$ cat src/rtl/adc_scan_pkg.sv
// rtl/adc_scan_pkg.sv - shared types and sizes for the ADC scan sequencer
package adc_scan_pkg;

  localparam int NUM_CH   = 8;
  localparam int DATA_W   = 12;
  localparam int ADDR_W   = 3;
  localparam int AVG_LOG2 = 2;

  typedef enum logic [2:0] {
    IDLE,
    SELECT,
    SETTLE,
    START,
    WAIT,
    STORE
  } state_e;

endpackage

$ cat src/rtl/chan_rr_pick.sv
// rtl/chan_rr_pick.sv - next set mask bit strictly above cur_i, wrapping; wrap_o when pick <= cur
module chan_rr_pick
  import adc_scan_pkg::*;
(
  input  logic [NUM_CH-1:0] mask_i,
  input  logic [ADDR_W-1:0] cur_i,
  output logic [ADDR_W-1:0] pick_o,
  output logic              found_o,
  output logic              wrap_o
);

  logic [ADDR_W-1:0] idx;

  // i == NUM_CH lands back on cur_i, so a lone mask bit reselects itself
  always_comb begin
    pick_o  = cur_i;
    found_o = 1'b0;
    idx     = '0;
    for (int i = 1; i <= NUM_CH; i++) begin
      idx = cur_i + ADDR_W'(i);
      if (!found_o && mask_i[idx]) begin
        pick_o  = idx;
        found_o = 1'b1;
      end
    end
    wrap_o = found_o && (pick_o <= cur_i);
  end

endmodule

$ cat src/rtl/adc_scan_sequencer.sv
// rtl/adc_scan_sequencer.sv - round-robin ADC channel scanner with result registers
// Optional 4x averaging per channel when SCAN_AVG_EN is defined.
module adc_scan_sequencer
  import adc_scan_pkg::*;
#(
  parameter int SETTLE_CYCLES  = 16,
  parameter int TIMEOUT_CYCLES = 1024
) (
  input  logic              clk,
  input  logic              Resetn,
  input  logic              enable,
  input  logic [NUM_CH-1:0] channel_mask,
  output logic [ADDR_W-1:0] adc_addr,
  output logic              conv_start,
  input  logic              conv_done,
  input  logic [DATA_W-1:0] conv_data,
  input  logic [ADDR_W-1:0] rd_ch,
  output logic [DATA_W-1:0] rd_data,
  output logic              sample_valid,
  output logic [ADDR_W-1:0] sample_ch,
  output logic              scan_done,
  output logic              timeout_err
);

  localparam int CNT_MAX = (TIMEOUT_CYCLES > SETTLE_CYCLES) ? TIMEOUT_CYCLES : SETTLE_CYCLES;
  localparam int CNT_W   = $clog2(CNT_MAX + 1);
  localparam logic [CNT_W-1:0] SETTLE_LAST  = CNT_W'((SETTLE_CYCLES > 0) ? SETTLE_CYCLES - 1 : 0);
  localparam logic [CNT_W-1:0] TIMEOUT_LAST = CNT_W'((TIMEOUT_CYCLES > 0) ? TIMEOUT_CYCLES - 1 : 0);

  state_e            state_q, state_d;
  logic [CNT_W-1:0]  cnt_q, cnt_d;
  logic [ADDR_W-1:0] addr_q, addr_d;
  logic              restart_q, restart_d;
  logic [DATA_W-1:0] data_q, data_d;
  logic              tout_q, tout_d;
  logic [DATA_W-1:0] result_q [NUM_CH];

`ifdef SCAN_AVG_EN
  logic [DATA_W+AVG_LOG2-1:0] acc_q, acc_d, acc_sum;
  logic [AVG_LOG2-1:0]        beat_q, beat_d;
`endif

  logic [ADDR_W-1:0] pick;
  logic              found, wrap;

  // After IDLE the search base is the top channel so the lowest set bit wins
  chan_rr_pick u_pick (
    .mask_i  (channel_mask),
    .cur_i   (restart_q ? ADDR_W'(NUM_CH - 1) : addr_q),
    .pick_o  (pick),
    .found_o (found),
    .wrap_o  (wrap)
  );

  always_comb begin
    state_d      = state_q;
    cnt_d        = '0;
    addr_d       = addr_q;
    restart_d    = restart_q;
    data_d       = data_q;
    tout_d       = tout_q;
    conv_start   = 1'b0;
    sample_valid = 1'b0;
    scan_done    = 1'b0;
`ifdef SCAN_AVG_EN
    acc_d   = acc_q;
    beat_d  = beat_q;
    acc_sum = acc_q + {{AVG_LOG2{1'b0}}, conv_data};
`endif
    case (state_q)
      IDLE: begin
        restart_d = 1'b1;
        if (enable && |channel_mask) state_d = SELECT;
      end
      SELECT: begin
        if (enable && found) begin
          addr_d    = pick;
          restart_d = 1'b0;
          scan_done = wrap && !restart_q;
          state_d   = SETTLE;
        end else begin
          state_d = IDLE;
        end
      end
      SETTLE: begin
        if (!enable)                  state_d = IDLE;
        else if (cnt_q == SETTLE_LAST) state_d = START;
        else                          cnt_d   = cnt_q + 1'b1;
      end
      START: begin
        conv_start = 1'b1;
        state_d    = WAIT;
      end
      WAIT: begin
        if (conv_done) begin
`ifdef SCAN_AVG_EN
          if (beat_q == '1) begin
            data_d  = acc_sum[DATA_W+AVG_LOG2-1:AVG_LOG2];
            acc_d   = '0;
            beat_d  = '0;
            state_d = STORE;
          end else begin
            acc_d   = acc_sum;
            beat_d  = beat_q + 1'b1;
            state_d = START;
          end
`else
          data_d  = conv_data;
          state_d = STORE;
`endif
        end else if (cnt_q == TIMEOUT_LAST) begin
          tout_d  = 1'b1;
          state_d = SELECT;
`ifdef SCAN_AVG_EN
          acc_d  = '0;
          beat_d = '0;
`endif
        end else begin
          cnt_d = cnt_q + 1'b1;
        end
      end
      STORE: begin
        sample_valid = 1'b1;
        state_d      = (enable && |channel_mask) ? SELECT : IDLE;
      end
      default: state_d = IDLE;
    endcase
  end

  always_ff @(posedge clk or negedge Resetn) begin
    if (!Resetn) begin
      state_q   <= IDLE;
      cnt_q     <= '0;
      addr_q    <= '0;
      restart_q <= 1'b1;
      data_q    <= '0;
      tout_q    <= 1'b0;
      for (int i = 0; i < NUM_CH; i++) result_q[i] <= '0;
`ifdef SCAN_AVG_EN
      acc_q  <= '0;
      beat_q <= '0;
`endif
    end else begin
      state_q   <= state_d;
      cnt_q     <= cnt_d;
      addr_q    <= addr_d;
      restart_q <= restart_d;
      data_q    <= data_d;
      tout_q    <= tout_d;
      if (state_q == STORE) result_q[addr_q] <= data_q;
`ifdef SCAN_AVG_EN
      acc_q  <= acc_d;
      beat_q <= beat_d;
`endif
    end
  end

  assign adc_addr    = addr_q;
  assign sample_ch   = (state_q == STORE) ? addr_q : '0;
  assign timeout_err = tout_q;
  assign rd_data     = result_q[rd_ch];

endmodule

$ cat config.mk
export PLATFORM = ihp-sg13g2
export DESIGN_NAME = adc_scan_sequencer
export DESIGN_NICKNAME = d
export VERILOG_FILES = /design/src/rtl/adc_scan_pkg.sv /design/src/rtl/chan_rr_pick.sv /design/src/rtl/adc_scan_sequencer.sv
export SDC_FILE = /design/constraint.sdc
export NUM_CORES = 1
export LEC_CHECK = 0
export BUFFER_PORTS_ARGS = -buffer_cell sg13g2_buf_2
export CAP_MARGIN = 40
export CORE_ASPECT_RATIO = 1.2
export CORE_MARGIN = 35
export CORE_UTILIZATION = 30
export CTS_CLUSTER_SIZE = 8
export DETAILED_ROUTE_END_ITERATION = 8
export GPL_TIMING_DRIVEN = 0
export PLACE_DENSITY = 0.58
export SKIP_CTS_REPAIR_TIMING = 1
export SLEW_MARGIN = 20
export SYNTH_ARGS = -nofsm -noshare
export SYNTH_HDL_FRONTEND = slang
export SYNTH_HIERARCHICAL = 1
export SYNTH_SLANG_ARGS = --single-unit
$ cat constraint.sdc
create_clock -name clk -period 4.4 [get_ports clk]
set_input_delay 1.1 -clock clk [delete_from_list [all_inputs] [get_ports clk]]
set_output_delay 1.1 -clock clk [all_outputs]
set_load 0.005 [all_outputs]
$ cat ihp-sg13g2_excerpts/config.mk
# Excerpt of ihp-sg13g2/config.mk
# The design's config.mk overrides what is set with ?=.
export DONT_USE_CELLS += \
sg13g2_lgcp_1 \
sg13g2_sighold \
sg13g2_slgcp_1 \
sg13g2_dfrbp_2
export MIN_ROUTING_LAYER    ?= Metal2
export MAX_ROUTING_LAYER    ?= Metal5
$ cat ihp-sg13g2_excerpts/tech.lef
# Excerpt of ihp-sg13g2/lef/sg13g2_tech.lef
LAYER Metal2
  TYPE ROUTING ;
  DIRECTION VERTICAL ;
  PITCH 0.48 ;
  WIDTH 0.20 ;
END Metal2
LAYER Metal3
  TYPE ROUTING ;
  DIRECTION HORIZONTAL ;
  PITCH 0.42 ;
  WIDTH 0.20 ;
END Metal3
LAYER Metal4
  TYPE ROUTING ;
  DIRECTION VERTICAL ;
  PITCH 0.48 ;
  WIDTH 0.20 ;
END Metal4
LAYER Metal5
  TYPE ROUTING ;
  DIRECTION HORIZONTAL ;
  PITCH 0.42 ;
  WIDTH 0.20 ;
END Metal5
# Excerpt of ihp-sg13g2/lef/sg13g2_stdcell.lef
SITE CoreSite
  CLASS CORE ;
  SIZE 0.48 BY 3.78 ;
END CoreSite
$ cat ihp-sg13g2_excerpts/setRC.tcl
# Excerpt of ihp-sg13g2/setRC.tcl
# Resistance in kohm and capacitance in pF, per um of wire. Final timing uses extracted values instead.
set_layer_rc -layer Metal2 -resistance 2.53519E-03 -capacitance 1.69121E-04
set_layer_rc -layer Metal3 -resistance 1.54329E-03 -capacitance 1.82832E-04
set_layer_rc -layer Metal4 -resistance 6.31424E-04 -capacitance 1.66454E-04
set_layer_rc -layer Metal5 -resistance 6.84051E-04 -capacitance 8.57431E-05
set_wire_rc -signal -resistance 2.07259E-03 -capacitance 1.73072E-04
set_wire_rc -clock -resistance 2.48603E-03 -capacitance 1.44812E-04
$ cat ihp-sg13g2_excerpts/cells.lib
/* An excerpt, not the whole library; the values are those that the flow read. It holds, for a
   selection of cell families, the type with the most total area after synthesis of the first run.
   It also covers part of the worst setup path after layout of the first run. Delay tables are given
   for some arcs of that path. The other tables are samples, cut to their first index points. Other
   cells, attributes and tables are omitted. */
/* ihp-sg13g2/lib/sg13g2_stdcell_typ_1p20V_25C.lib */
library (sg13g2_stdcell_typ_1p20V_25C) {
  delay_model : table_lookup;
  capacitive_load_unit (1,pf);
  leakage_power_unit : "1pW";
  time_unit : "1ns";
  voltage_unit : "1V";
  nom_temperature : 25;
  nom_voltage : 1.2;
  operating_conditions (sg13g2_stdcell_typ_1p20V_25C) {
    process : 1;
    temperature : 25;
    voltage : 1.2;
  }
  power_lut_template (POWER_7x7ds1) {
    variable_1 : input_transition_time;
    variable_2 : total_output_net_capacitance;
  }
  lu_table_template (TIMING_DELAY_7x7ds1) {
    variable_1 : input_net_transition;
    variable_2 : total_output_net_capacitance;
  }
  power_lut_template (passive_POWER_7x1ds1) {
    variable_1 : input_transition_time;
  }
  cell (sg13g2_buf_2) {
    area : 9.072;
    pin (X) {
      direction : "output";
      function : "A";
      max_capacitance : 0.6;
      timing () {
        related_pin : "A";
        timing_sense : positive_unate;
        timing_type : combinational;
        cell_rise (TIMING_DELAY_7x7ds1) {
          index_1 ("0.0186, 0.0966, 0.174, 0.3294, 0.6408, 1.263, 2.5074");
          index_2 ("0.001, 0.0468, 0.078, 0.1296, 0.216, 0.36, 0.6");
          values ( \
            "0.0560683, 0.126202, 0.169967, 0.241918, 0.362315, 0.562233, 0.895548", \
            "0.0935084, 0.164723, 0.20844, 0.280341, 0.400506, 0.601202, 0.934418", \
            "0.117733, 0.190429, 0.234213, 0.306203, 0.42641, 0.626761, 0.960431", \
            "0.152792, 0.229717, 0.272788, 0.344359, 0.46425, 0.664215, 0.997503", \
            "0.200937, 0.287749, 0.330368, 0.401223, 0.520785, 0.719891, 1.05289", \
            "0.26609, 0.368462, 0.411913, 0.48229, 0.601108, 0.800279, 1.13212", \
            "0.354724, 0.48041, 0.528316, 0.600564, 0.719995, 0.917843, 1.24889" \
          );
        }
      }
    }
    pin (A) {
      direction : "input";
      capacitance : 0.00261926;
      rise_capacitance : 0.002663;
      fall_capacitance : 0.00257552;
    }
  }
  cell (sg13g2_buf_8) {
    area : 23.5872;
    cell_leakage_power : 692.69;
    pin (X) {
      direction : "output";
      function : "A";
      max_capacitance : 2.4;
    }
    pin (A) {
      direction : "input";
      capacitance : 0.00856578;
      rise_capacitance : 0.00870885;
      fall_capacitance : 0.00842272;
    }
  }
  cell (sg13g2_dfrbpq_1) {
    area : 48.9888;
    cell_leakage_power : 510.516;
    pin (Q) {
      direction : "output";
      function : "IQ";
      max_capacitance : 0.3;
      timing () {
        related_pin : "CLK";
        timing_sense : non_unate;
        timing_type : rising_edge;
        cell_rise (TIMING_DELAY_7x7ds1) {
          index_1 ("0.0186, 0.0966, 0.174, 0.3294, 0.6408, 1.263, 2.5074");
          index_2 ("0.001, 0.0234, 0.039, 0.0648, 0.108, 0.18, 0.3");
          values ( \
            "0.156312, 0.221556, 0.264872, 0.336742, 0.456284, 0.655461, 0.98727", \
            "0.193883, 0.259702, 0.303134, 0.374646, 0.494267, 0.693571, 1.02603", \
            "0.219552, 0.28525, 0.328671, 0.400172, 0.519756, 0.718981, 1.05283", \
            "0.258003, 0.323679, 0.367198, 0.438686, 0.558207, 0.75734, 1.0894", \
            "0.313349, 0.378983, 0.422406, 0.494019, 0.613563, 0.812697, 1.14462", \
            "0.389671, 0.455303, 0.498808, 0.570266, 0.689911, 0.889149, 1.22102", \
            "0.492522, 0.55849, 0.601935, 0.673454, 0.793027, 0.992345, 1.32417" \
          );
        }
      }
    }
    pin (CLK) {
      direction : "input";
      capacitance : 0.00276968;
      rise_capacitance : 0.00296935;
      fall_capacitance : 0.00253673;
      internal_power () {
        rise_power (passive_POWER_7x1ds1) {
          index_1 ("0.0186, 0.0966, 0.174");
          values ( \
            "0.0110468, 0.0106605, 0.0106869" \
          );
        }
      }
    }
    pin (D) {
      direction : "input";
      capacitance : 0.00141962;
      rise_capacitance : 0.00140953;
      fall_capacitance : 0.00142972;
    }
    pin (RESET_B) {
      direction : "input";
      capacitance : 0.00508666;
      rise_capacitance : 0.00509659;
      fall_capacitance : 0.00507838;
    }
    ff (IQ,IQN) {
      clear : "RESET_B'";
      clocked_on : "CLK";
      next_state : "D";
    }
  }
  cell (sg13g2_mux2_1) {
    area : 18.144;
    cell_leakage_power : 246.339;
    pin (X) {
      direction : "output";
      function : "(!S*A0)+(S*A1)";
      max_capacitance : 0.3;
      internal_power () {
        related_pin : "S";
        rise_power (POWER_7x7ds1) {
          index_1 ("0.0186, 0.0966, 0.174");
          index_2 ("0.001, 0.0234");
          values ( \
            "0.00907677, 0.00945737", \
            "0.00898543, 0.00934673", \
            "0.00895423, 0.00924473" \
          );
        }
      }
    }
    pin (A0) {
      direction : "input";
      capacitance : 0.00278055;
      rise_capacitance : 0.00282301;
      fall_capacitance : 0.00273808;
    }
    pin (A1) {
      direction : "input";
      capacitance : 0.00288461;
      rise_capacitance : 0.0029269;
      fall_capacitance : 0.00284232;
    }
    pin (S) {
      direction : "input";
      capacitance : 0.00505031;
      rise_capacitance : 0.00509659;
      fall_capacitance : 0.00500403;
    }
  }
  cell (sg13g2_nand2_1) {
    area : 7.2576;
    cell_leakage_power : 81.2456;
    pin (Y) {
      direction : "output";
      function : "!(A*B)";
      max_capacitance : 0.3;
    }
    pin (A) {
      direction : "input";
      capacitance : 0.00288593;
      rise_capacitance : 0.00292764;
      fall_capacitance : 0.00284422;
    }
    pin (B) {
      direction : "input";
      capacitance : 0.00297812;
      rise_capacitance : 0.00309603;
      fall_capacitance : 0.0028602;
    }
  }
  cell (sg13g2_o21ai_1) {
    area : 9.072;
    pin (Y) {
      direction : "output";
      function : "!((A1+A2)*B1)";
      max_capacitance : 0.3;
      timing () {
        related_pin : "A1";
        timing_sense : negative_unate;
        timing_type : combinational;
        cell_fall (TIMING_DELAY_7x7ds1) {
          index_1 ("0.0186, 0.0966, 0.174, 0.3294, 0.6408, 1.263, 2.5074");
          index_2 ("0.001, 0.0234, 0.039, 0.0648, 0.108, 0.18, 0.3");
          values ( \
            "0.0463427, 0.141384, 0.206096, 0.312835, 0.491527, 0.788969, 1.28459", \
            "0.0732122, 0.176555, 0.241735, 0.348663, 0.527427, 0.824863, 1.32033", \
            "0.089886, 0.206298, 0.274053, 0.382101, 0.560917, 0.858647, 1.35448", \
            "0.11147, 0.254549, 0.329951, 0.444608, 0.626838, 0.925009, 1.42063", \
            "0.137592, 0.328458, 0.419869, 0.550991, 0.749079, 1.05726, 1.55546", \
            "0.166737, 0.433131, 0.552685, 0.716619, 0.949946, 1.29328, 1.81636", \
            "0.199399, 0.565233, 0.732938, 0.954609, 1.25187, 1.66783, 2.264" \
          );
        }
      }
    }
    pin (A1) {
      direction : "input";
      capacitance : 0.00337155;
      rise_capacitance : 0.00346418;
      fall_capacitance : 0.00327892;
    }
    pin (A2) {
      direction : "input";
      capacitance : 0.0033406;
      rise_capacitance : 0.00352754;
      fall_capacitance : 0.00315366;
    }
    pin (B1) {
      direction : "input";
      capacitance : 0.00320963;
      rise_capacitance : 0.00329962;
      fall_capacitance : 0.00311964;
    }
  }
}
---- Word-level counts from Yosys, hierarchy flattened ----
Cells that the tools add are included.
word-level totals
  flip-flop bits (word level) ............. 127
  bits in read-only memories .............. 0
  RAM bits ................................ 0
  output and inout bits ................... 22
  memories kept ........................... 0
  latch bits .............................. 0
operators by class
  eq/ne operators ......................... 11
  mux-type cells .......................... 59
  magnitude comparators ................... 12
  reductions and logical operators ........ 28
  $mul .................................... 0
  add/sub/neg operators ................... 8
  shift operators ......................... 0
  bitwise gates (word level) .............. 3
  div/mod/pow operators ................... 0
operators with widths
  kind                                                                  count
  96-bit bitwise mux                                                    1
  3-bit 2-to-1 mux                                                      15
  11-bit 2-to-1 mux                                                     4
  12-bit binary-select mux with 3-bit select                            1
  12-bit demux with 3-bit select                                        1
  12-bit 2-to-1 mux                                                     3
  3-bit by 4-bit < comparator with 1-bit output, second input constant  8
  1-bit binary-select mux with 3-bit select                             8
  1-bit 2-to-1 mux                                                      22
  11-bit one-hot mux with 2 select lines                                1
  3-bit one-hot mux with 6 select lines                                 1
  3-bit adder, second input constant                                    4
  1-bit logical AND                                                     12
  11-bit by 1-bit adder with 11-bit output, second input constant       1
  11-bit by 10-bit == test with 1-bit output, second input constant     1
  11-bit by 4-bit == test with 1-bit output, second input constant      1
  4-bit >= comparator, second input constant                            2
  1-bit zero test                                                       8
  3-bit inverter with 4-bit output                                      2
  8-bit OR reduction                                                    1
  3-bit by 2-bit adder with 3-bit output, second input constant         2
  3-bit by 2-bit == test with 1-bit output, second input constant       2
  3-bit == test, second input constant                                  2
  3-bit inequality test, second input constant                          2
  other kinds (12)                                                      16

---- Longest topological paths before layout ----
Gate-level depths: netlist of the first run.
  depth after elaboration ................. 31
  depth in mapped cells ................... 14
  depth with buffers taken out ............ 11

---- Hierarchy ----
Netlist of the first run, hierarchy kept.
modules (own cells, without submodules)
  module              cells each  area each (um^2)  times used  seq. area each (um^2)
  adc_scan_sequencer  408         10788.4           1           6221.6
  chan_rr_pick        137         1788.9            1           0.0

---- Worst setup path after synthesis of the first run ----
Ideal clock, no wire load.
  path kind ............................... input port to output port
  start ................................... input channel_mask[4]
  end ..................................... output scan_done
  arrival ................................. 2.187 ns
  cell stages on the path ................. 9
  required time ........................... 3.300 ns
  slack ................................... 1.113 ns
  cells stage by stage .................... mux4_1 or2_2 or3_1 a221oi_1 nand3b_1 a21o_1 nor2_1 nor3_2 and3_1
between the ends
  longest elaborated chain between the ends .. 29
ends and longest elaborated chain
  element                                    RTL line                  source
  start: declaration                         adc_scan_sequencer.sv:12  input logic [NUM_CH-1:0] channel_mask,
  1-bit binary-select mux with 3-bit select  chan_rr_pick.sv:21        if (!found_o && mask_i[idx]) begin
  1-bit 2-to-1 mux (implied by the code)     chan_rr_pick.sv:21
  1-bit 2-to-1 mux                           chan_rr_pick.sv:21
  1-bit zero test                            chan_rr_pick.sv:21
  1-bit logical AND                          chan_rr_pick.sv:21
  1-bit 2-to-1 mux                           chan_rr_pick.sv:21
  1-bit zero test                            chan_rr_pick.sv:21
  1-bit logical AND                          chan_rr_pick.sv:21
  (+14 left out)                             -
  1-bit logical AND                          chan_rr_pick.sv:21
  3-bit 2-to-1 mux                           chan_rr_pick.sv:21
  3-bit <= comparator                        chan_rr_pick.sv:26        wrap_o = found_o && (pick_o <= cur_i);
  1-bit logical AND (*)                      chan_rr_pick.sv:26
  via wrap                                   adc_scan_sequencer.sv:44  logic found, wrap;
  1-bit logical AND (*)                      adc_scan_sequencer.sv:79  scan_done = wrap && !restart_q;
  1-bit 2-to-1 mux (*)                       adc_scan_sequencer.sv:76  if (enable && found) begin
  1-bit 2-to-1 mux (*)                       adc_scan_sequencer.sv:70  case (state_q)
  end: declaration                           adc_scan_sequencer.sv:21  output logic scan_done,
The timed path passes the listed nets; every way through them passes the cells marked *. The select of a mux whose other input is x is not followed.

---- Final worst setup path of the first run ----
  start ................................... register addr_q[0], in the netlist adc_addr[0]
  end ..................................... output scan_done
between the ends
  longest elaborated chain between the ends .. 31
ends and longest elaborated chain
  element                                    RTL line                   source
  start: declaration                         adc_scan_sequencer.sv:32   logic [ADDR_W-1:0] addr_q, addr_d;
  start signal: assignment                   adc_scan_sequencer.sv:146  addr_q <= addr_d;
  3-bit 2-to-1 mux (*)                       adc_scan_sequencer.sv:49   .cur_i (restart_q ? ADDR_W'(NUM_CH - 1) : addr_q),
  3-bit by 1-bit adder with 3-bit output     chan_rr_pick.sv:20         idx = cur_i + ADDR_W'(i);
  1-bit binary-select mux with 3-bit select  chan_rr_pick.sv:21
  1-bit 2-to-1 mux (implied by the code)     chan_rr_pick.sv:21
  1-bit 2-to-1 mux                           chan_rr_pick.sv:21
  1-bit zero test                            chan_rr_pick.sv:21
  1-bit logical AND                          chan_rr_pick.sv:21
  1-bit 2-to-1 mux                           chan_rr_pick.sv:21
  (+16 left out)                             -
  1-bit logical AND                          chan_rr_pick.sv:21
  3-bit 2-to-1 mux                           chan_rr_pick.sv:21
  3-bit <= comparator                        chan_rr_pick.sv:26
  1-bit logical AND (*)                      chan_rr_pick.sv:26
  via wrap                                   adc_scan_sequencer.sv:44
  1-bit logical AND (*)                      adc_scan_sequencer.sv:79
  1-bit 2-to-1 mux (*)                       adc_scan_sequencer.sv:76
  1-bit 2-to-1 mux (*)                       adc_scan_sequencer.sv:70
Marks and branches as above.

---- Use of the excerpt's cells after synthesis of the first run ----
cells by type
  cell type                      count  total area (um^2)
  dfrbpq_1                       127    6221.6
  mux2_1                         130    2358.7
  buf_8                          15     353.8
  nand2_1                        27     196.0
  o21ai_1                        18     163.3
  buf_2                          7      63.5
  types not in the excerpt (34)  221    3220.4
  total                          545    12577.3

---- Slew, load and delay along the final worst setup path of the first run ----
Loads are pin plus wire capacitance. Wire resistance can move a delay away from a plain table lookup.
launch
  path kind ............................... flip-flop to output port
  launch clock arrival .................... 0.3599 ns
arcs
  cell type  timing arc  edges         wire delay to the input (ns)  input transition (ns)  load capacitance (pF)  cell delay (ns)  output arrival (ns)
  dfrbpq_1   CLK -> Q    rise -> rise  0.0000                        0.0236                 0.0364                 0.2599           0.6198
  inv_1      A -> Y      rise -> fall  0.0002                        0.1527                 0.0068                 0.0719           0.6919
  nand2_1    B -> Y      fall -> rise  0.0000                        0.0494                 0.0185                 0.0918           0.7838
  buf_16     A -> X      rise -> rise  0.0002                        0.0914                 0.0179                 0.0945           0.8784
  buf_1      A -> X      rise -> rise  0.0002                        0.0219                 0.0596                 0.2169           1.0955
  buf_8      A -> X      rise -> rise  0.0008                        0.2466                 0.0185                 0.1422           1.2386
  buf_1      A -> X      rise -> rise  0.0000                        0.0334                 0.0380                 0.1623           1.4009
  buf_4      A -> X      rise -> rise  0.0002                        0.1602                 0.0171                 0.1504           1.5515
  buf_1      A -> X      rise -> rise  0.0002                        0.0399                 0.0496                 0.1970           1.7486
  nand2_1    A -> Y      rise -> fall  0.0005                        0.2066                 0.0035                 0.0857           1.8348
  nand3_1    C -> Y      fall -> rise  0.0000                        0.0630                 0.0062                 0.0654           1.9003
  nand4_1    D -> Y      rise -> fall  0.0001                        0.0598                 0.0032                 0.1140           2.0144
  and4_1     A -> X      fall -> fall  0.0000                        0.0995                 0.0061                 0.1133           2.1277
  o21ai_1    A2 -> Y     fall -> rise  0.0001                        0.0324                 0.0100                 0.1276           2.2553
  a21o_1     A1 -> X     rise -> rise  0.0002                        0.1316                 0.0167                 0.1779           2.4334
  o21ai_1    A1 -> Y     rise -> fall  0.0003                        0.0806                 0.0062                 0.0912           2.5248
  nor3_2     C -> Y      fall -> rise  0.0000                        0.0593                 0.0038                 0.0714           2.5963
  and3_1     B -> X      rise -> rise  0.0000                        0.0663                 0.0114                 0.1530           2.7493
  buf_2      A -> X      rise -> rise  0.0003                        0.0645                 0.0093                 0.0908           2.8404
end of the path
  arrival ................................. 2.8406 ns
  required time ........................... 3.3000 ns
  slack ................................... 0.4594 ns

==> flow_metrics.tcl, run 1 <==
set metrics [dict create \
    status "finished with violations" \
    violations "fanout limit" \
    maxCapViolCount 0 \
    fp.dieW_um 257 \
    dieHeight_um 294 \
    ys_seq_area_frac 0.495 \
    clkTransAtPathRegs_ns 0.03 \
    hold_ws_ns 0.285 \
    globalplace.congestion 0.487 \
    cts_sinks 127 \
    grt_antenna_before_repair 0 \
    fin_cells 702 \
    drv_fanout 1 \
    die_area_sq_um 75600 \
    drc_errors 0 \
    multiInputGateArea_sq_um 5570 \
    fp-row-count 58 \
    crit_path_end_kind "primary output" \
    num_antenna_cells 0 \
    p_int_mw 3.77 \
    pre_cts_ws_ns 0.576 \
    ir_worst_vdd_v 0.00638 \
    critPathLaunchType "flip-flop" \
    grt_pass1_vias 5267 \
    dpl-instance-area_sq_um 13400 \
    p_per_area_nw_per_um2 324 \
    grt_pass1_wl_um 39800 \
    track_usage 0.0467 \
    synth_seq_cells 127 \
    final_area_sq_um 14900 \
    min_period_over_period 0.896 \
    yosys_warnings 4 \
    start_util 0.307 \
    area_growth_pct 18.8 \
    ios 49 \
    clock_path_buffers 3 \
    vias 4832 \
    reg2reg_depth 15 \
    htreeDepth 5 \
    skew_ns 0.00585 \
    crit_fanout 8 \
    fillers 2498 \
    syn_inst 545 \
    mappedNetlistArea_sq_um 12600 \
    dp.cells 652 \
    cts_inserted_buffers 49 \
    setup_ws_ns 0.459 \
    slew_headroom 0.802 \
    hold_depth 2 \
    ant_nets 0 \
    drt_first_pass_iters 4 \
    switching_power_mw 1.07 \
    nets 730 \
    drtIter0Drc 263 \
    slew_violations 0 \
    synth_ff_type "dfrbpq_1" \
    clkLatencyLatePin_ns 0.36 \
    vias_per_cell 6.88 \
    worstSetupPathType "reg -> out" \
    cp_data_arrival_time_ns 2.84 \
    rsz0062_at_grt "false" \
    globalRouteOverflowTotal 0 \
    hold_violations 0 \
    routed_wl_um 26400 \
    syn_nets 572 \
    final_cell_mix "130 x mux2_1, 127 x dfrbpq_1, 81 x buf_1, 53 x buf_2, 48 x buf_8" \
    p_clk_frac 0.310 \
    combPwrFrac 0.242 \
    tap_cells 0 \
    synth.distinct_cells 40 \
    setup_viol 0 \
    power_leakage_nw 1740 \
    wl_per_cell_um 37.6 \
    p_seq_frac 0.447 \
    swShare 0.222 \
    cts_root_buffer "buf_8" \
    cts_tree "done" \
    final_common_cell "mux2_1" \
    layout-drive-gt1-share 0.211 \
    layout_min_cycle_time_ns 3.94 \
    hp-class "reg -> reg" \
    clock.fmax_mhz 254 \
    ff_latch_area_sq_um 6220 \
    coreArea_sq_um 40900 \
    avgSynthCellArea_sq_um 23.1 \
    worstMarginPinSlew_ns 0.497 \
    detailed_place_hpwl_um 20600 \
    crit_required_ns 3.30 \
    setup_tns_ns 0 \
    grt_max_degree 17 \
    port_buffers 46 \
]
[synthesized netlist by cell type, drive strengths merged, types with 7 or more instances]
cell type,n,area [sq um]
nand2,29,218
nand4,7,76.2
a21oi,9,81.6
nor3,16,181
xor2,7,102
dfrbpq,127,6220
xnor2,7,102
inv,11,61.7
mux2,137,2500
o21ai,18,163
nand3,7,63.5
buf,49,726
nand2b,14,127
mux4,30,1140
nor2,27,207
[sequential cells by signal, summed over array words and instances, names as in the netlist]
register	count
data_q	12
restart_q	1
cnt_q	11
adc_addr	3
state_q	3
timeout_err	1
result_q	96
[cells by family (layout without fill, tap and decap cells)]
logic type / after synthesis / in the layout / share of synthesized area
multiplexers: 167 / 167 / 0.290
AND/OR/NAND/NOR: 135 / 135 / 0.102
AO/OA/AOI/OAI: 42 / 42 / 0.0353
XOR/XNOR: 14 / 14 / 0.0162
flip-flops: 127 / 127 / 0.495
buffers and inverters: 60 / 217 / 0.0626
[critical path, stage by stage, from the launching register on]
cell and delay [ns]:
dfrbpq_1 0.26, inv_1 0.07, nand2_1 0.09, buf_16 0.09, buf_1 0.22, buf_8 0.14, buf_1 0.16, buf_4 0.15
buf_1 0.20, nand2_1 0.09, nand3_1 0.07, nand4_1 0.11, and4_1 0.11, o21ai_1 0.13, a21o_1 0.18, o21ai_1 0.09
nor3_2 0.07, and3_1 0.15, buf_2 0.09
[power groups by stage]
stage / Sequential, mW / Clock [mW] / Combinational, mW
6_report: 2.17 / 1.50 / 1.17
5_1_grt: 2.20 / 1.56 / 1.27
4_1_cts: 2.17 / 1.51 / 1.18
3_5_place_dp: 2.18 / 0 / 1.17
3_3_place_gp: 2.17 / 0 / 1.08
2_1_floorplan: 2.14 / 0 / 0.872
[metal layers]
metal   up-vias  GRT usage  wire [um]
Metal5        -          0          6
Metal4        4   0.000171        495
Metal3       94     0.0680      10800
Metal2     2309      0.124      15100
Metal1     2425          -          -
[final timing paths]
| kind | slack [ns] | start | end |
|---|---|---|---|
| hold / removal | 0.29 | timeout_err$_DFFE_PN0P_ | timeout_err$_DFFE_PN0P_ |
| hold reg to reg | 0.29 | timeout_err$_DFFE_PN0P_ | timeout_err$_DFFE_PN0P_ |
| min in group asynchronous | 1.21 | Resetn | result_q[87]$_DFFE_PN0P_ |
| max in group asynchronous | 2.45 | Resetn | result_q[47]$_DFFE_PN0P_ |
| setup reg to reg | 2.01 | adc_addr[0]$_DFFE_PN0P_ | adc_addr[0]$_DFFE_PN0P_ |
| setup / recovery | 0.46 | adc_addr[0]$_DFFE_PN0P_ | scan_done |
[final cells by class]
cell class | instances | share of cell area
Clock inverter | 1 | 0.000364
Multi-Input combinational cell | 358 | 0.373
Buffer | 49 | 0.0486
Timing Repair Buffer | 107 | 0.0575
Sequential cell | 127 | 0.416
Clock buffer | 49 | 0.101
Inverter | 11 | 0.00413
[metrics by stage]
step	util	total power [mW]
after floorplan	-	3.01
after global placement	0.317	3.25
after detailed placement	0.328	3.35
after CTS	0.365	4.86
after global routing	0.365	5.03
final	0.365	4.85
(Power assumes the default switching activity.)
==> run 2: changes to the inputs <==
Settings changed: SYNTH_HIERARCHICAL 1 to default.
==> flow_metrics.tcl, run 2 <==
set metrics [dict create \
    status "finished with violations" \
    violations "fanout limit" \
    drtIter0Drc 268 \
    layout-drive-gt1-share 0.193 \
    ys_seq_area_frac 0.500 \
    crit_required_ns 3.30 \
    slew_violations 0 \
    routed_wl_um 25500 \
    min_period_over_period 0.933 \
    yosys.area.top_type_share 0.500 \
    clock_path_buffers 3 \
    largest_reg_flops 96 \
    area_growth_pct 18.8 \
    synth.top_cells.by_count "128 x mux2_1, 127 x dfrbpq_1, 37 x nor2_1" \
    setup_tns_ns 0 \
    clkTransAtPathRegs_ns 0.02 \
    ff_latch_area_sq_um 6220 \
    synth_ff_type "dfrbpq_1" \
    track_usage 0.0450 \
    synth_seq_cells 127 \
    worstSetupPathType "reg -> out" \
    tap_cells 0 \
    avgSynthCellArea_sq_um 22.3 \
    p_per_area_nw_per_um2 316 \
    yosysMostFrequentCell "mux2_1" \
    num_antenna_cells 0 \
    dp.cells 661 \
    metal3_length_um 11200 \
    pre_cts_ws_ns 0.291 \
    final_area_sq_um 14800 \
    clock.fmax_mhz 244 \
    vias_per_cell 6.60 \
    dpl-instance-area_sq_um 13300 \
    final_common_cell "mux2_1" \
    power_mw 4.67 \
    highest_layer "Metal4" \
    crit_path_end_kind "primary output" \
    htreeDepth 5 \
    grt_pass1_vias 5210 \
    r2r_setup_slack_ns 1.73 \
    regMostFlops "result_q" \
    wl_per_cell_um 35.8 \
    syn_inst 558 \
    worstMarginPinSlew_ns 0.512 \
    die_area_sq_um 75100 \
    cts_inserted_buffers 49 \
    globalRouteOverflowTotal 0 \
    detailed_place_hpwl_um 19500 \
    drv_fanout 1 \
    synthTopCellsByArea "dfrbpq_1 50%, mux2_1 19%, mux4_1 8.6%" \
    fin_cells 711 \
    wl_metal4_um 441 \
    yosys_warnings 1 \
    hp-class "reg -> reg" \
    mappedNetlistArea_sq_um 12500 \
    grt_antenna_before_repair 0 \
    fillers 2500 \
    power_leakage_nw 1720 \
    crit_fanout 8 \
    cp_data_arrival_time_ns 3.00 \
    grt_pass1_wl_um 38100 \
    synth_largest_area_cell "dfrbpq_1" \
    hold_ws_ns 0.284 \
    ant_nets 0 \
    cts_root_buffer "buf_8" \
    maxCapViolCount 0 \
    globalplace.congestion 0.486 \
    cts_tree "done" \
    grt_max_degree 17 \
    drc_errors 0 \
    final_util 0.363 \
    slew_headroom 0.796 \
    hold_violations 0 \
    layout_min_cycle_time_ns 4.10 \
    start_util 0.306 \
    metal2_length_um 13800 \
    final_cell_mix "128 x mux2_1, 127 x dfrbpq_1, 88 x buf_1, 48 x buf_2" \
    critPathLaunchType "flip-flop" \
    synth.distinct_cells 35 \
    fp-row-count 58 \
    ir_worst_vdd_v 0.00415 \
    vias 4693 \
    clkLatencyLatePin_ns 0.37 \
    rsz0062_at_grt "false" \
    cts_sinks 127 \
    setup_viol 0 \
    nets 739 \
    coreArea_sq_um 40700 \
    drt_first_pass_iters 4 \
    ios 49 \
    setup_ws_ns 0.296 \
    dieHeight_um 293 \
    multiInputGateArea_sq_um 5530 \
    syn_nets 585 \
    largestRegisters "result_q (96), data_q (12), cnt_q (11)" \
    port_buffers 46 \
    skew_ns 0.0142 \
    fp.dieW_um 256 \
]
## run 2: cell count changes in the layout (fill, tap and decap cells not counted), moves of 6 or more
cell and change:
buf_1 +7, nand4_1 -7, inv_1 +10, nor2_1 +13, buf_8 -11, buf_4 +6
mux2_2 +8
## run 2: routing by layer
metal	global-route usage	vias to the layer above
Metal1	-	2442
Metal2	0.112	2200
Metal3	0.0711	51
Metal4	0.00103	0
Metal5	0	-
## run 2: cell type report
cell class | instances | share of cell area
multi-input cells | 360 | 0.374
inverters | 21 | 0.00785
clock buffers | 49 | 0.102
repair buffers | 103 | 0.0563
clock inverters | 1 | 0.000368
plain buffers | 50 | 0.0396
flip-flops and latches | 127 | 0.420
## run 2: path summary, 6_finish.rpt
path / end / cells past startpoint / startpoint
setup / recovery: scan_done / 17 / adc_addr[0]$_DFFE_PN0P_
hold / removal: timeout_err$_DFFE_PN0P_ / 1 / timeout_err$_DFFE_PN0P_
setup reg to reg: adc_addr[0]$_DFFE_PN0P_ / 16 / adc_addr[0]$_DFFE_PN0P_
hold reg to reg: timeout_err$_DFFE_PN0P_ / 1 / timeout_err$_DFFE_PN0P_
max in group asynchronous: result_q[64]$_DFFE_PN0P_ / 4 / Resetn
min in group asynchronous: result_q[66]$_DFFE_PN0P_ / 3 / Resetn
## run 2: cell families after synthesis
| kind of cell | Yosys count | share of synthesized area |
|---|---|---|
| and+or+nand+nor | 129 | 0.0931 |
| buffers and inverters | 71 | 0.0564 |
| AOI/OAI and AO/OA | 50 | 0.0432 |
| xor gates and xnor gates | 10 | 0.0117 |
| muxes | 171 | 0.296 |
| DFF | 127 | 0.500 |
## run 2: critical path: stages, from the launching register on
cell and delay, ns:
dfrbpq_1 0.23, buf_16 0.10, buf_1 0.19, nand2b_2 0.16, buf_8 0.09, buf_16 0.07
buf_2 0.13, mux2_2 0.22, mux4_1 0.25, or4_1 0.22, buf_4 0.10, nor4_2 0.20
or4_1 0.15, buf_8 0.08, buf_1 0.16, or2_1 0.11, a221oi_1 0.05, buf_2 0.11
## run 2: where the power goes
| group | switching, mW | internal [mW] |
|---|---|---|
| Combinational | 0.522 | 0.582 |
| Clock | 0.426 | 1.08 |
| Sequential | 0.0946 | 1.97 |
==> run 3: changes to the inputs <==
Settings changed: CELL_PAD_IN_SITES_DETAIL_PLACEMENT from default to 0, CELL_PAD_IN_SITES_GLOBAL_PLACEMENT from default to 1, PLACE_DENSITY 0.58 to 0.64.
==> flow_metrics.tcl, run 3 (synthesized netlist as in run 2, its figures left out) <==
set metrics [dict create \
    cts_tree "done" \
    critPathLaunchType "flip-flop" \
    largestRegisters "result_q (96), data_q (12), cnt_q (11)" \
    ir_worst_vdd_v 0.00395 \
    die_area_sq_um 75100 \
    maxCapViolCount 0 \
    final_common_cell "mux2_1" \
    worstSetupPathType "reg -> out" \
    slew_headroom 0.803 \
    fp.dieW_um 256 \
    drv_fanout 1 \
    clkTransAtPathRegs_ns 0.02 \
    drtIter0Drc 236 \
    fin_cells 711 \
    detailed_place_hpwl_um 20100 \
    power_leakage_nw 1720 \
    setup_viol 0 \
    final_cell_mix "128 x mux2_1, 127 x dfrbpq_1, 88 x buf_1, 48 x buf_2" \
    fillers 2517 \
    vias 4790 \
    ios 49 \
    hp-class "reg -> reg" \
    clock.fmax_mhz 244 \
    regMostFlops "result_q" \
    min_from "timeout_err$_DFFE_PN0P_" \
    num_antenna_cells 0 \
    wl_per_cell_um 37.0 \
    area_growth_pct 18.8 \
    grt_pass1_vias 5274 \
    metal2_length_um 14900 \
    routed_wl_um 26300 \
    clock_path_buffers 3 \
    drt_first_pass_iters 4 \
    grt_antenna_before_repair 0 \
    cp_data_arrival_time_ns 3.00 \
    track_usage 0.0466 \
    worstMarginPinSlew_ns 0.494 \
    min_period_over_period 0.933 \
    crit_path_start "adc_addr[0]$_DFFE_PN0P_" \
    dp.cells 661 \
    slew_violations 0 \
    hold_violations 0 \
    crit_required_ns 3.30 \
    vias_per_cell 6.74 \
    coreArea_sq_um 40700 \
    dieHeight_um 293 \
    globalRouteOverflowTotal 0 \
    start_util 0.306 \
    crit_fanout 8 \
    timing.rr.start "adc_addr[0]$_DFFE_PN0P_" \
    largest_reg_flops 96 \
    clkLatencyLatePin_ns 0.37 \
    ant_nets 0 \
    crit_path_end_kind "primary output" \
    cts_root_buffer "buf_8" \
    port_buffers 46 \
    tap_cells 0 \
    final_util 0.363 \
    grt_max_degree 17 \
    htreeDepth 5 \
    rsz0062_at_grt "false" \
    nets 739 \
    violations "fanout limit" \
    skew_ns 0.00982 \
    cts_inserted_buffers 49 \
    cts_sinks 127 \
    layout_min_cycle_time_ns 4.10 \
    wl_metal4_um 406 \
    globalplace.congestion 0.492 \
    metal3_length_um 10900 \
    layout-drive-gt1-share 0.193 \
    p_per_area_nw_per_um2 316 \
    drc_errors 0 \
    grt_pass1_wl_um 39300 \
    fp-row-count 58 \
    setup_tns_ns 0 \
    status "finished with violations" \
]
==> run 3: cell counts in the layout (fill, tap and decap cells not counted) <==
No cell type changed its count.
==> run 3: power by group <==
part / total [mW] / switching, mW / internal (mW)
Combinational: 1.10 / 0.522 / 0.582
Clock: 1.50 / 0.426 / 1.08
Sequential: 2.07 / 0.0977 / 1.97
Total: 4.67 / 1.05 / 3.63
==> run 3: path summary, 6_finish.rpt <==
| path | to | slack (ns) | cells after the start |
|---|---|---|---|
| max | scan_done | 0.30 | 17 |
| min | timeout_err$_DFFE_PN0P_ | 0.28 | 1 |
| max reg2reg | adc_addr[2]$_DFFE_PN0P_ | 1.74 | 16 |
| min reg2reg | timeout_err$_DFFE_PN0P_ | 0.28 | 1 |
| max in group asynchronous | result_q[52]$_DFFE_PN0P_ | 2.70 | 4 |
| min in group asynchronous | result_q[78]$_DFFE_PN0P_ | 1.12 | 2 |
==> run 3: per-layer routing <==
metal   GRT usage  vias to the layer above  share of wire
Metal5          0                        -        0.00023
Metal4   0.000969                        2          0.015
Metal1          -                     2453              -
Metal2      0.120                     2277           0.57
Metal3     0.0708                       58           0.42
==> run 3: layout make-up <==
cell class,instances,area (sq um),share of cell area
Timing Repair Buffer,103,833,0.0563
Multi-Input combinational cell,360,5530,0.374
Buffer,50,586,0.0396
Clock inverter,1,5.44,0.000368
Inverter,21,116,0.00785
Clock buffer,49,1500,0.102
Sequential cell,127,6220,0.420
==> run 3: per-stage QoR <==
step	area, sq um	setup slack [ns]	hold slack, ns	total power [mW]
after floorplan	12500	0.958	0.273	2.86
after global placement	12900	0.481	0.275	3.12
after detailed placement	13300	0.343	0.278	3.19
after CTS	14800	0.156	0.285	4.69
after global routing	14800	0.0865	0.301	4.86
final	14800	0.297	0.284	4.67
==> run 3: worst max-delay path, cell delays in order (launching register included) <==
cell	delay, ns
dfrbpq_1	0.26
buf_16	0.11
buf_1	0.18
nand2b_2	0.15
buf_8	0.09
buf_16	0.07
buf_2	0.14
mux2_2	0.22
mux4_1	0.26
or4_1	0.23
buf_4	0.10
nor4_2	0.17
or4_1	0.14
buf_8	0.08
buf_1	0.16
or2_1	0.12
a221oi_1	0.05
buf_2	0.11
